<file path="src/rtl/riscv_exu_dispatch_if.sv">
// Decoder/execution-unit bundle for riscv_exu_dispatch.
// master : decoder + execution units + redirect source (drives ops, ready/done/wb, flush)
// slave  : the dispatch stage (drives hold, issue_vld, register_locked, busy)
interface riscv_exu_dispatch_if #(
    parameter int unsigned NUM_UNITS = 2
);
    logic                       in_vld;
    logic [NUM_UNITS-1:0]       in_unit;
    logic [4:0]                 in_rd;
    logic                       in_rd_used;
    logic [4:0]                 in_rs1;
    logic                       in_rs1_used;
    logic [4:0]                 in_rs2;
    logic                       in_rs2_used;
    logic                       hold;
    logic [NUM_UNITS-1:0]       issue_vld;
    logic [NUM_UNITS-1:0]       unit_ready;
    logic [NUM_UNITS-1:0]       unit_done;
    logic [NUM_UNITS-1:0]       wb_en;
    logic [NUM_UNITS-1:0][4:0]  wb_rd;
    logic                       flush;
    logic [31:0]                register_locked;
    logic                       busy;

    modport master (
        output in_vld, in_unit, in_rd, in_rd_used, in_rs1, in_rs1_used,
               in_rs2, in_rs2_used, unit_ready, unit_done, wb_en, wb_rd, flush,
        input  hold, issue_vld, register_locked, busy
    );

    modport slave (
        input  in_vld, in_unit, in_rd, in_rd_used, in_rs1, in_rs1_used,
               in_rs2, in_rs2_used, unit_ready, unit_done, wb_en, wb_rd, flush,
        output hold, issue_vld, register_locked, busy
    );
endinterface

</file>
<file path="src/rtl/riscv_exu_dispatch.sv">
// Issue/dispatch stage: steers decoded ops to one of NUM_UNITS execution units,
// interlocks RAW/WAW hazards through a register scoreboard, limits per-unit
// in-flight ops to UNIT_DEPTH and drains all units after a flush.
// Ports: clock, reset (async, active-high), bus (riscv_exu_dispatch_if.slave).
// Optional macro RISCV_EXU_DISPATCH_BYPASS_EN: same-cycle write-back clears and
// unit_done credits are visible to the issue check.
module riscv_exu_dispatch #(
    parameter int unsigned NUM_UNITS  = 2,
    parameter int unsigned UNIT_DEPTH = 2
) (
    input  logic                   clock,
    input  logic                   reset,
    riscv_exu_dispatch_if.slave    bus
);
    localparam int unsigned CNT_W  = $clog2(UNIT_DEPTH + 1);
    localparam int unsigned UIDX_W = (NUM_UNITS > 1) ? $clog2(NUM_UNITS) : 1;

    typedef enum logic [0:0] {ST_RUN = 1'b0, ST_DRAIN = 1'b1} state_e;

    state_e                         state_q, state_d;
    logic [31:0]                    locked_q, locked_d;
    logic [NUM_UNITS-1:0][CNT_W-1:0] cnt_q, cnt_d;

    logic [UIDX_W-1:0]              unit_idx;
    logic [31:0]                    clr_mask;
    logic [31:0]                    set_mask;
    logic [31:0]                    lock_view;
    logic                           credit_ok;
    logic                           hazard;
    logic                           issue_ok;
    logic                           all_idle;

    // Target unit decode; zero or multi-hot falls back to unit 0
    always_comb begin
        unit_idx = '0;
        if ($onehot(bus.in_unit)) begin
            for (int k = 0; k < NUM_UNITS; k++) begin
                if (bus.in_unit[k]) unit_idx = UIDX_W'(k);
            end
        end
    end

    // Registers released by write-back this cycle
    always_comb begin
        clr_mask = '0;
        for (int k = 0; k < NUM_UNITS; k++) begin
            if (bus.wb_en[k]) clr_mask[bus.wb_rd[k]] = 1'b1;
        end
    end

    // Hazard and credit view seen by the issue check
    always_comb begin
`ifdef RISCV_EXU_DISPATCH_BYPASS_EN
        lock_view = locked_q & ~clr_mask;
        credit_ok = (cnt_q[unit_idx] < CNT_W'(UNIT_DEPTH)) || bus.unit_done[unit_idx];
`else
        lock_view = locked_q;
        credit_ok = (cnt_q[unit_idx] < CNT_W'(UNIT_DEPTH));
`endif
        // locked_q[0] is never set, so x0 sources/destinations cannot stall
        hazard = (bus.in_rs1_used && lock_view[bus.in_rs1]) ||
                 (bus.in_rs2_used && lock_view[bus.in_rs2]) ||
                 (bus.in_rd_used  && (bus.in_rd != 5'd0) && lock_view[bus.in_rd]);
        issue_ok = !reset && bus.in_vld && (state_q == ST_RUN) && !bus.flush &&
                   bus.unit_ready[unit_idx] && credit_ok && !hazard;
    end

    always_comb begin
        all_idle = 1'b1;
        for (int k = 0; k < NUM_UNITS; k++) begin
            if (cnt_q[k] != '0) all_idle = 1'b0;
        end
    end

    // FSM next state
    always_comb begin
        state_d = state_q;
        case (state_q)
            ST_RUN:   if (bus.flush) state_d = ST_DRAIN;
            ST_DRAIN: if (!bus.flush && all_idle) state_d = ST_RUN;
            default:  state_d = ST_RUN;
        endcase
    end

    // FSM / issue outputs; hold is forced high while in reset
    always_comb begin
        bus.issue_vld = '0;
        bus.hold      = bus.in_vld;
        if (reset) begin
            bus.hold = 1'b1;
        end else if (issue_ok) begin
            bus.issue_vld[unit_idx] = 1'b1;
            bus.hold                = 1'b0;
        end
        bus.busy            = !all_idle;
        bus.register_locked = locked_q;
    end

    // Scoreboard: set beats a same-cycle clear; wiped when the drain completes
    always_comb begin
        set_mask = '0;
        if (issue_ok && bus.in_rd_used && (bus.in_rd != 5'd0)) set_mask[bus.in_rd] = 1'b1;
        locked_d = (locked_q & ~clr_mask) | set_mask;
        if ((state_q == ST_DRAIN) && (state_d == ST_RUN)) locked_d = '0;
        locked_d[0] = 1'b0;
    end

    // Per-unit outstanding counters; done at zero is ignored
    always_comb begin
        for (int k = 0; k < NUM_UNITS; k++) begin
            cnt_d[k] = cnt_q[k];
            if (bus.issue_vld[k] && !(bus.unit_done[k] && (cnt_q[k] != '0))) begin
                cnt_d[k] = cnt_q[k] + CNT_W'(1);
            end else if (!bus.issue_vld[k] && bus.unit_done[k] && (cnt_q[k] != '0)) begin
                cnt_d[k] = cnt_q[k] - CNT_W'(1);
            end
        end
    end

    always_ff @(posedge clock or posedge reset) begin
        if (reset) begin
            state_q  <= ST_RUN;
            locked_q <= '0;
            cnt_q    <= '0;
        end else begin
            state_q  <= state_d;
            locked_q <= locked_d;
            cnt_q    <= cnt_d;
        end
    end
endmodule
</file>
<file path="src/flat_wrapper.sv">
// flat-port wrapper written by rule: the top's interface ports become plain ports
module riscv_exu_dispatch_flat 
#(
    parameter int unsigned NUM_UNITS  = 2,
    parameter int unsigned UNIT_DEPTH = 2
)
  (clock, reset, bus_in_vld, bus_in_unit, bus_in_rd, bus_in_rd_used, bus_in_rs1, bus_in_rs1_used, bus_in_rs2, bus_in_rs2_used, bus_unit_ready, bus_unit_done, bus_wb_en, bus_wb_rd, bus_flush, bus_hold, bus_issue_vld, bus_register_locked, bus_busy);
  riscv_exu_dispatch_if #(.NUM_UNITS(NUM_UNITS)) bus_i ();
  input  logic clock;
  input  logic reset;
  input wire logic [$bits(bus_i.in_vld)-1:0] bus_in_vld;
  input wire logic [$bits(bus_i.in_unit)-1:0] bus_in_unit;
  input wire logic [$bits(bus_i.in_rd)-1:0] bus_in_rd;
  input wire logic [$bits(bus_i.in_rd_used)-1:0] bus_in_rd_used;
  input wire logic [$bits(bus_i.in_rs1)-1:0] bus_in_rs1;
  input wire logic [$bits(bus_i.in_rs1_used)-1:0] bus_in_rs1_used;
  input wire logic [$bits(bus_i.in_rs2)-1:0] bus_in_rs2;
  input wire logic [$bits(bus_i.in_rs2_used)-1:0] bus_in_rs2_used;
  input wire logic [$bits(bus_i.unit_ready)-1:0] bus_unit_ready;
  input wire logic [$bits(bus_i.unit_done)-1:0] bus_unit_done;
  input wire logic [$bits(bus_i.wb_en)-1:0] bus_wb_en;
  input wire logic [$bits(bus_i.wb_rd)-1:0] bus_wb_rd;
  input wire logic [$bits(bus_i.flush)-1:0] bus_flush;
  output wire logic [$bits(bus_i.hold)-1:0] bus_hold;
  output wire logic [$bits(bus_i.issue_vld)-1:0] bus_issue_vld;
  output wire logic [$bits(bus_i.register_locked)-1:0] bus_register_locked;
  output wire logic [$bits(bus_i.busy)-1:0] bus_busy;
  assign bus_i.in_vld = bus_in_vld;
  assign bus_i.in_unit = bus_in_unit;
  assign bus_i.in_rd = bus_in_rd;
  assign bus_i.in_rd_used = bus_in_rd_used;
  assign bus_i.in_rs1 = bus_in_rs1;
  assign bus_i.in_rs1_used = bus_in_rs1_used;
  assign bus_i.in_rs2 = bus_in_rs2;
  assign bus_i.in_rs2_used = bus_in_rs2_used;
  assign bus_i.unit_ready = bus_unit_ready;
  assign bus_i.unit_done = bus_unit_done;
  assign bus_i.wb_en = bus_wb_en;
  assign bus_i.wb_rd = bus_wb_rd;
  assign bus_i.flush = bus_flush;
  assign bus_hold = bus_i.hold;
  assign bus_issue_vld = bus_i.issue_vld;
  assign bus_register_locked = bus_i.register_locked;
  assign bus_busy = bus_i.busy;
  riscv_exu_dispatch #(.NUM_UNITS(NUM_UNITS), .UNIT_DEPTH(UNIT_DEPTH)) u_core (.clock(clock), .reset(reset), .bus(bus_i));
endmodule
</file>
<file path="config.mk">
export PLATFORM = asap7
export DESIGN_NAME = riscv_exu_dispatch_flat
export DESIGN_NICKNAME = d
export VERILOG_FILES = /design/src/rtl/riscv_exu_dispatch_if.sv /design/src/rtl/riscv_exu_dispatch.sv /design/src/flat_wrapper.sv
export SDC_FILE = /design/constraint.sdc
export NUM_CORES = 1
export LEC_CHECK = 0
export CELL_PAD_IN_SITES_DETAIL_PLACEMENT = 1
export CELL_PAD_IN_SITES_GLOBAL_PLACEMENT = 2
export CORE_UTILIZATION = 33
export CORNER = TC
export CTS_CLUSTER_DIAMETER = 40
export DETAILED_ROUTE_END_ITERATION = 6
export DONT_BUFFER_PORTS = 1
export PLACE_DENSITY_LB_ADDON = 0.1
export SYNTH_ARGS = -nofsm -noshare
export SYNTH_HDL_FRONTEND = slang
export SYNTH_SLANG_ARGS = --single-unit
</file>
<file path="constraint.sdc">
# times in ps, capacitances in fF
create_clock -name clock -period 440 [get_ports clock]
set_input_delay 22 -clock clock [delete_from_list [all_inputs] [get_ports clock]]
set_output_delay 22 -clock clock [all_outputs]
set_load 1 [all_outputs]
</file>
==> results of run 1 <==
worst paths after layout:
path / cells past startpoint / end / from
hold / removal: 3 / u_core.cnt_q[0] / reset
setup / recovery: 9 / bus_hold / u_core.bus.register_locked[15]
hold reg to reg: 2 / u_core.bus.register_locked[2] / u_core.bus.register_locked[2]
max in group asynchronous: 3 / u_core.bus.register_locked[31] / reset
setup reg to reg: 11 / u_core.cnt_q[3] / u_core.bus.register_locked[15]
min in group clock: 3 / u_core.cnt_q[0] / reset
flip-flops by register name, indices dropped and copies added (netlist names):
name / cells
u_core.cnt_q: 4
u_core.state_q: 1
u_core.bus.register_locked: 31
stage by stage:
stage	utilization, %	power [uW]	hold WS, ps
after detailed placement	35.0	144	32.5
after floorplan	-	148	29.9
after global placement	35.0	144	31.6
final	36.4	219	3.77
after CTS	36.3	220	2.85
after global routing	36.4	228	4.30
area by class of cell:
type | count | area, sq um | area share [%]
flip-flops and latches | 36 | 13.6 | 25.0
clock buffers | 7 | 0.860 | 1.57
inverters | 74 | 3.24 | 5.92
multi-input cells | 288 | 31.1 | 56.8
well taps | 90 | 2.62 | 4.80
clock inverters | 1 | 0.0729 | 0.133
tie cells | 37 | 1.62 | 2.96
repair buffers | 20 | 1.56 | 2.85
per-layer routing:
| layer | track usage (%) | vias to the layer above |
|---|---|---|
| M6 | 0 | 0 |
| M5 | 2.51 | 0 |
| M7 | 0 | - |
| M1 | - | 1592 |
| M3 | 18.5 | 245 |
| M2 | 21.5 | 2581 |
| M4 | 3.58 | 60 |
power by group through the flow:
stage,logic [uW],registers (uW),clock network [uW]
final,80.4,66.5,71.9
after global routing,84.9,66.9,75.8
after CTS,80.1,66.6,73.3
after detailed placement,75.7,68.5,0
after global placement,75.7,68.4,0
after floorplan,80.5,67.6,0
cell usage after synthesis (all sizes together) (4+ instances only):
cell type	n	area, sq um
AND2	10	0.875
AND3	37	3.24
AND4	7	0.714
AO21	18	1.57
AO221	16	2.33
AO32	17	1.98
AOI22	11	1.60
BUF	29	2.92
DFFASRHQN	36	13.6
INV	74	3.24
NAND2	44	3.85
NOR2	11	0.962
OA21	17	1.74
OA211	35	4.08
OA22	4	0.583
OAI22	16	2.33
OR3	15	1.31
OR4	5	0.525
OR5	6	0.700
cells by family (layout without fill, tap and decap cells):
family                    count (synthesis)  after routing
other                                     2             37
AOI/OAI and AO/OA                       142            142
DFF                                      36             36
buffers and inverters                   103            102
and+or+nand+nor                         144            144
xor gates and xnor gates                  2              2
critical path, stage by stage, from the launching register on:
cell	delay (ps)
DFFASRHQNx1	86
NAND2x1	15
OA211x2	36
OA21x2	24
OR5x1	44
OA211x2	36
AO211x2	27
BUFx3	27
OR2x2	27
AO21x1	22
what timing repair did:
action / CTS / global route
endpoints found under the setup margin: 0 / 1
endpoints found under the hold margin: 53 / 0
hold buffers: 13 / 0
setup buffers: 0 / 2
==> metrics.txt, run 1 <==
status completed; drt first pass iters 4; sequential area share after synthesis 26.8%; largest family of logic cells by synthesized area compound AO/OA/AOI/OAI gates; initial core utilization ~34%; Iteration-0 DRC Markers between 150 and 200; vias in the first global route approximately 4000; # IOs 76; pin count of the biggest net entering global routing 37; Total GRT Usage a little under a tenth; Num CTS Buffers 5; total negative slack 0 ps; pwr/cell area between 4000 and 5000 nW/um^2; Pins Over Slew Limit 0; CTS tree done; site row count 45; Post-Route WL around 1700 um; DP Area 52.6 sq um; Setup crit end kind output pin; Adder-Cell Fraction of Synth Area 0%; total of max-cap violations 0; routability cong. just under 0.6; Routed Antenna Nets 0; FFs w/ async S/R, synth 100%; WL M2 ~660 um; clock sink total 36; worst clock skew 4.85 ps; M4 wire length about 160 um; Net count, final roughly 500; CP Data Arrival Time between 400 and 500 ps; CTS root buf BUFx4; DR WL M3 between 700 and 800 um; clock buffer depth 2; dpl hpwl between 1000 and 1500 um; Net Switching about 91 uW; Yosys warning count 1; critical path class register to output pin; Core Box Area 150 sq um; remaining design rule violation count 0; IO Port Bufs 0; final hold violation count 0; post-synth cell types 36; post-synthesis simple-gate area fraction roughly a quarter; Required @ worst endpoint 418 ps; Final setup viols 0; detailed-route via count between 4000 and 5000; Compound-Gate Fraction of Synth Area 34.1%; Top FF cell, synth DFFASRHQNx1; f_max ~2400 MHz; die footprint between 200 and 250 sq um; CTS clk-pin slew, worst paths roughly 25 ps; HP Class primary input to asynchronous set/reset pin; Flop pwr share 30.4%; Gate Count Post-Synth approximately 430; Internal Pwr Total roughly 130 uW; static leakage 0.0388 uW; VDD IR-drop max around 0.0012 V; RSZ-0062 raised after global routing no; Place WS about 34 ps; Startpoint Class register; most common cell after layout, fill and taps aside INVx1; Area Overhead vs Synth 7.33%; Antenna diodes 0; Fill cells approximately 960; critical path peak fanout 6; post_cts resized 0; Post-Layout Cell Count about 550; Comb power frac 36.8%; min Tclk post-route roughly 420 ps; placed cells 530; FF+latch count, synth 36; most frequent cells in the layout 74 x INVx1, 44 x NAND2x1, 37 x AND3x1; first-pass GRT wire length roughly 2400 um; Clk pwr share around 33%; via/cell ratio between 8 and 9; xor-xnor portion of the synthesized cell area less than 1%; Syn Std Cell Area just over 50 sq um; period utilization 96.6%; Syn Area/Cell ~0.12 sq um; setup ws final roughly 15 ps; fraction of layout cells with a size suffix above 1 a little over a fifth; worst rel slew slack around 38%; highest metal used M5; Design Area, Final between 50 and 60 sq um; Die H 14.4 um; Worst-Skew Late Latency about 57 ps; GRT Residual Overflow 0; flop2flop setup slack between 20 and 30 ps; H-Tree Level Count 2; width of the die 14.4 um; Worst Tran Pin Value roughly 200 ps; Sw Share between 40 and 50%; WL/cell between 2 and 3 um
Note: power is estimated with default switching activity, not from simulation.
==> run 2, diff against run 1 <==
--- a/config.mk
+++ b/config.mk
@@ -7,7 +7,7 @@
 export LEC_CHECK = 0
 export CELL_PAD_IN_SITES_DETAIL_PLACEMENT = 1
 export CELL_PAD_IN_SITES_GLOBAL_PLACEMENT = 2
-export CORE_UTILIZATION = 33
+export CORE_UTILIZATION = 40
 export CORNER = TC
 export CTS_CLUSTER_DIAMETER = 40
 export DETAILED_ROUTE_END_ITERATION = 6
==> run 2 against run 1 <==
  * Count of clock-buffer cells in the layout stayed put
  * Largest power group unchanged
  * Design area down 0.75%
  * Sequential cell count stayed put
  * Clock skew shrank 0.71 ps
  * Core utilization grew 7.3 points
  * Worst setup slack worse by 2.6 ps
  * Clock power decreased by 4.2%
  * Combinational power shrank 0.6%
  * Cell count is 1.8% lower
  * Power down 1.4%
==> metrics.txt, run 2 (same netlist as run 1, synthesis figures left out) <==
Core Box Area 124 sq um (-17%); CTS root buf BUFx4; critical path class register to output pin; total negative slack 0 ps (unchanged); Largest register FFs 31 (unchanged); f_max 2340 MHz (-0.61%); WL/cell 2.86 um (-4.3%); die footprint 176 sq um (-15%); cells along the critical path NAND2x1, OA211x2, OR3x1, OA211x2, AO21x1, OA211x2, BUFx3, OR4x2, INVx1; post_cts resized 0 (unchanged); initial core utilization 41.0% (+7.1 points); Num CTS Buffers 5 (unchanged); VDD IR-drop max 0.00167 V (+38%); CP Data Arrival Time 405 ps (+3 ps); # IOs 76 (unchanged); Worst-Skew Late Latency 57 ps (about the same); remaining design rule violation count 0 (unchanged); clock sink total 36 (unchanged); fraction of layout cells with a size suffix above 1 21.3% (-0.34 points); site row count 41 (-8.9%); Iteration-0 DRC Markers 114 (-30%); pin count of the biggest net entering global routing 37 (unchanged); Startpoint Class register; status completed; width of the die 13.3 um (-7.9%); total of max-cap violations 0 (unchanged); worst rel slew slack 40.4% (+2.8 points); most frequent cell on the critical path OA211x2; CTS clk-pin slew, worst paths 24 ps (-2 ps); total power 216 uW (-1.4%); Setup crit end kind output pin; dpl hpwl 1230 um (-6.5%); routability cong. 0.562 (-4.5%); clock buffer depth 2 (unchanged); IO Port Bufs 0 (unchanged); Hold WS 3.15 ps (-0.625 ps); critical path peak fanout 7 (+1); first-pass GRT wire length 2310 um (-3.8%); Crit-path slowest cell DFFASRHQNx1; Area Overhead vs Synth 6.52%; GRT Residual Overflow 0 (unchanged); CTS tree done; period utilization 97.2% (+0.59 points); Total GRT Usage 10.5% (+1.0 points); drt first pass iters 4 (unchanged); pwr/cell area 3980 nW/um^2 (-0.71%); Place WS 37.1 ps (+3.56 ps); Final setup viols 0 (unchanged); setup ws final 12.5 ps (-2.61 ps); Worst Tran Pin Value 191 ps (-8.85 ps); static leakage 0.0384 uW (-1.1%); Routed Antenna Nets 0 (unchanged); vias in the first global route 3992 (+0.63%); final hold violation count 0 (unchanged); H-Tree Level Count 2 (unchanged); Die H 13.3 um (-7.9%); worst clock skew 4.13 ps (-0.712 ps); most common cell after layout, fill and taps aside INVx1; min Tclk post-route 427 ps (+2.61 ps); Post-Route WL 1560 um (-6.0%); Crit path largest cell delay 82 ps (-4 ps); RSZ-0062 raised after global routing no; Pins Over Slew Limit 0 (unchanged); HP Class primary input to asynchronous set/reset pin; most frequent cells in the layout 74 x INVx1, 44 x NAND2x1, 37 x AND3x1; Required @ worst endpoint 418 ps (about the same); Antenna diodes 0 (unchanged); Net count, final 501 (-0.20%); detailed-route via count 4415 (-1.4%); via/cell ratio 8.13 (+0.41%); final core occ 43.6% (+7.3 points)
==> run 2: changes by cell type in the layout (fill, tap and decap cells not counted) <==
cell / delta
INVx3: -1
BUFx2: +1
BUFx3: -2
==> run 2: routing by layer <==
metal / wire, um / vias up / track usage [%] / share of wire, %
M1: - / 1589 / - / -
M2: 594 / 2469 / 24.2 / 38
M3: 727 / 303 / 20.6 / 47
M4: 176 / 54 / 3.89 / 11
M5: 56 / 0 / 2.81 / 3.6
M6: 0 / 0 / 0 / 0
M7: 0 / - / 0 / 0
==> run 2: cell type report <==
type / instances / area [sq um]
clock buffers: 7 / 0.860
fillers: 881 / 70.1
inverters: 74 / 3.24
multi-input cells: 288 / 31.1
flip-flops and latches: 36 / 13.6
well taps: 82 / 2.39
tie cells: 37 / 1.62
repair buffers: 19 / 1.46
==> run 2: worst max-delay path, delay by kind of cell (launching register included) <==
kind	cells	cell delay [ps]
compound gates	4	128
simple gates	3	92
flops	1	82
buf+inv	2	44
==> run 2: path summary, 6_finish.rpt <==
| path | to | depth (start not counted) | start | slack (ps) |
|---|---|---|---|---|
| setup / recovery | bus_issue_vld[1] | 9 | u_core.bus.register_locked[3] | 13 |
| hold / removal | u_core.cnt_q[0] | 3 | reset | 3 |
| max in group asynchronous | u_core.bus.register_locked[16] | 3 | reset | 401 |
| setup reg to reg | u_core.cnt_q[3] | 11 | u_core.bus.register_locked[26] | 24 |
| min in group clock | u_core.bus.register_locked[16] | 3 | bus_in_rd[2] | 3 |
| hold reg to reg | u_core.bus.register_locked[2] | 2 | u_core.bus.register_locked[2] | 76 |
==> run 2: timing repair <==
| item | 4_1_cts | 5_1_grt |
|---|---|---|
| hold buffers | 13 | 1 |
| setup buffers | 0 | 0 |
| endpoints found under the hold margin | 48 | 1 |
==> run 2: report_power, final <==
| part | total, uW | internal, uW | switching (uW) |
|---|---|---|---|
| clock | 68.9 | 35.7 | 33.2 |
| combinational | 79.9 | 30.4 | 49.5 |
| sequential | 66.9 | 61.3 | 5.62 |
| total | 216 | 127 | 88.3 |
==> run 2: through the flow <==
stage	std cells	instance area [sq um]
finish	543	54.3
floorplan	464	52.5
global placement	522	52.4
global route	543	54.3
CTS	542	54.2
detailed placement	522	52.4
==> run 3, diff against run 2 <==
--- a/config.mk
+++ b/config.mk
@@ -7,6 +7,7 @@
 export LEC_CHECK = 0
 export CELL_PAD_IN_SITES_DETAIL_PLACEMENT = 1
 export CELL_PAD_IN_SITES_GLOBAL_PLACEMENT = 2
+export CORE_ASPECT_RATIO = 1.25
 export CORE_UTILIZATION = 40
 export CORNER = TC
 export CTS_CLUSTER_DIAMETER = 40
==> run 3 against run 2 <==
  * The run now ends with hold timing unresolved
  * Die area grew 0.15%
  * Design area is essentially flat
  * Worst hold slack lost 4.9 ps
  * Sequential share of layout area hardly changed
  * Maximum frequency decreased by 0.58%
  * Register-to-register slack got worse by 7 ps
  * Global-route usage shrank 0.24 points
  * Wire length fell by 1.6%
  * Cell count up 1.7%
  * Via count shrank 1.4%
  * First-iteration DRC count grew 0.88%
  * Critical path type unchanged
  * Highest routed layer unchanged
==> metrics.txt, run 3 (same netlist as run 1, synthesis figures left out) <==
status finished with violations; failing checks hold timing; remaining design rule violation count 0 (unchanged); CTS root buf BUFx4; Post-Route WL 1530 um (-1.6%); Pins Over Slew Limit 0 (unchanged); total negative slack 0 ps (unchanged); Required @ worst endpoint 418 ps (about the same); f_max 2330 MHz (-0.58%); GRT Residual Overflow 0 (unchanged); pin count of the biggest net entering global routing 37 (unchanged); Fill cells 851 (-3.4%); via/cell ratio 7.89 (-3.0%); # IOs 76 (unchanged); Iteration-0 DRC Markers 115 (+0.88%); fraction of layout cells with a size suffix above 1 21.1% (-0.17 points); vias in the first global route 4001 (+0.23%); WL/cell 2.77 um (-3.2%); period utilization 97.7% (+0.57 points); HP Class primary input to asynchronous set/reset pin; Antenna diodes 0 (unchanged); Worst Tran Pin Value 193 ps (+1.99 ps); CTS tree done; CTS clk-pin slew, worst paths 26 ps (+2 ps); Total GRT Usage 10.3% (-0.24 points); pwr/cell area 3860 nW/um^2 (-2.9%); static leakage 0.0379 uW (-1.4%); VDD IR-drop max 0.00136 V (-18%); IO Port Bufs 0 (unchanged); Largest register FFs 31 (unchanged); site row count 46 (+12%); min Tclk post-route 430 ps (+2.51 ps); final hold violation count 2 (+2); total of max-cap violations 0 (unchanged); detailed-route via count 4353 (-1.4%); worst rel slew slack 39.8% (-0.62 points); Final setup viols 0 (unchanged); first-pass GRT wire length 2240 um (-2.8%); width of the die 12.1 um (-9.0%); worst clock skew 3.56 ps (-0.570 ps); Worst-Skew Late Latency 58 ps (about the same); Hold WS -1.71 ps (-4.86 ps); CP Data Arrival Time 408 ps (+3 ps); setup ws final 10.0 ps (-2.51 ps); clock sink total 36 (unchanged); clock buffer depth 2 (unchanged); RSZ-0062 raised after global routing no; critical path peak fanout 6 (-1); drt first pass iters 5 (+1); Area Overhead vs Synth 6.58% (about the same); die footprint 177 sq um (+0.15%); most frequent cells in the layout 74 x INVx1, 44 x NAND2x1, 37 x AND3x1; Net count, final 499 (-0.40%); Routed Antenna Nets 0 (unchanged); initial core utilization 40.8% (-0.13 points); critical path class register to output pin; Place WS 34.1 ps (-3.01 ps); Setup crit end kind output pin; Startpoint Class register; Num CTS Buffers 5 (unchanged); routability cong. 0.556 (-0.93%); Core Box Area 125 sq um (+0.33%); Die H 14.6 um (+10%); dpl hpwl 1230 um (-0.42%); most common cell after layout, fill and taps aside INVx1; H-Tree Level Count 2 (unchanged)
run 3: changes by cell type in the layout (fill, tap and decap cells not counted):
cell | previous run | this run
BUFx3 | 5 | 3
BUFx8 | 2 | 0
BUFx2 | 14 | 15
INVx4 | 0 | 1
INVx5 | 0 | 1
run 3: metrics by stage:
stage          area [sq um]  std cells  hold WS [ps]  utilization (%)  power [uW]
3_5_place_dp           52.5        530          32.5             42.1         144
2_1_floorplan          52.5        464          29.9                -         148
6_report               54.3        552         -1.71             43.5         210
4_1_cts                54.3        552         0.188             43.5         210
5_1_grt                54.3        552          1.31             43.5         217
3_3_place_gp           52.5        530          31.4             42.1         143
run 3: final cells by class:
class	count	area [sq um]	area share [%]
flip-flops and latches	36	13.6	25.1
well taps	92	2.68	4.94
inverters	74	3.24	5.96
clock inverters	2	0.190	0.349
clock buffers	6	0.583	1.07
multi-input cells	288	31.1	57.2
repair buffers	17	1.28	2.36
tie cells	37	1.62	2.98
run 3: routing by layer:
layer	vias up	track usage [%]	routed length, um
M1	1586	-	-
M2	2428	20.8	551
M3	283	22.3	772
M4	56	3.50	144
M5	0	2.99	61
M6	0	0	0
M7	-	0	0
run 3: critical path: stages (launching register included):
cell         delay [ps]
DFFASRHQNx1          88
NAND2x1              15
OA211x2              36
OA21x2               24
OR5x1                44
OA211x2              37
AO211x2              29
BUFx3                27
OR2x2                26
AO21x1               22
run 3: path summary, 6_finish.rpt:
check / to / cells after the start / slack, ps / start
max: bus_hold / 9 / 10 / u_core.bus.register_locked[15]
min: u_core.state_q / 3 / -2 / reset
max reg2reg: u_core.cnt_q[3] / 11 / 17 / u_core.bus.register_locked[15]
min reg2reg: u_core.bus.register_locked[2] / 2 / 79 / u_core.bus.register_locked[2]
max in group asynchronous: u_core.bus.register_locked[26] / 3 / 402 / reset
min in group clock: u_core.bus.register_locked[30] / 3 / 2 / bus_in_rd[2]
run 3: repair_timing:
action | CTS | global route
resized for setup | 0 | 0
hold endpoints to repair | 55 | 0
hold buffers | 14 | 0
setup buffers | 0 | 0
run 3: report_power, final:
group / leakage (uW) / switching, uW / internal, uW
Clock: 0.000895 / 37.7 / 25.4
Combinational: 0.0318 / 49.4 / 30.4
Sequential: 0.00517 / 5.54 / 61.2
Total: 0.0379 / 92.7 / 117
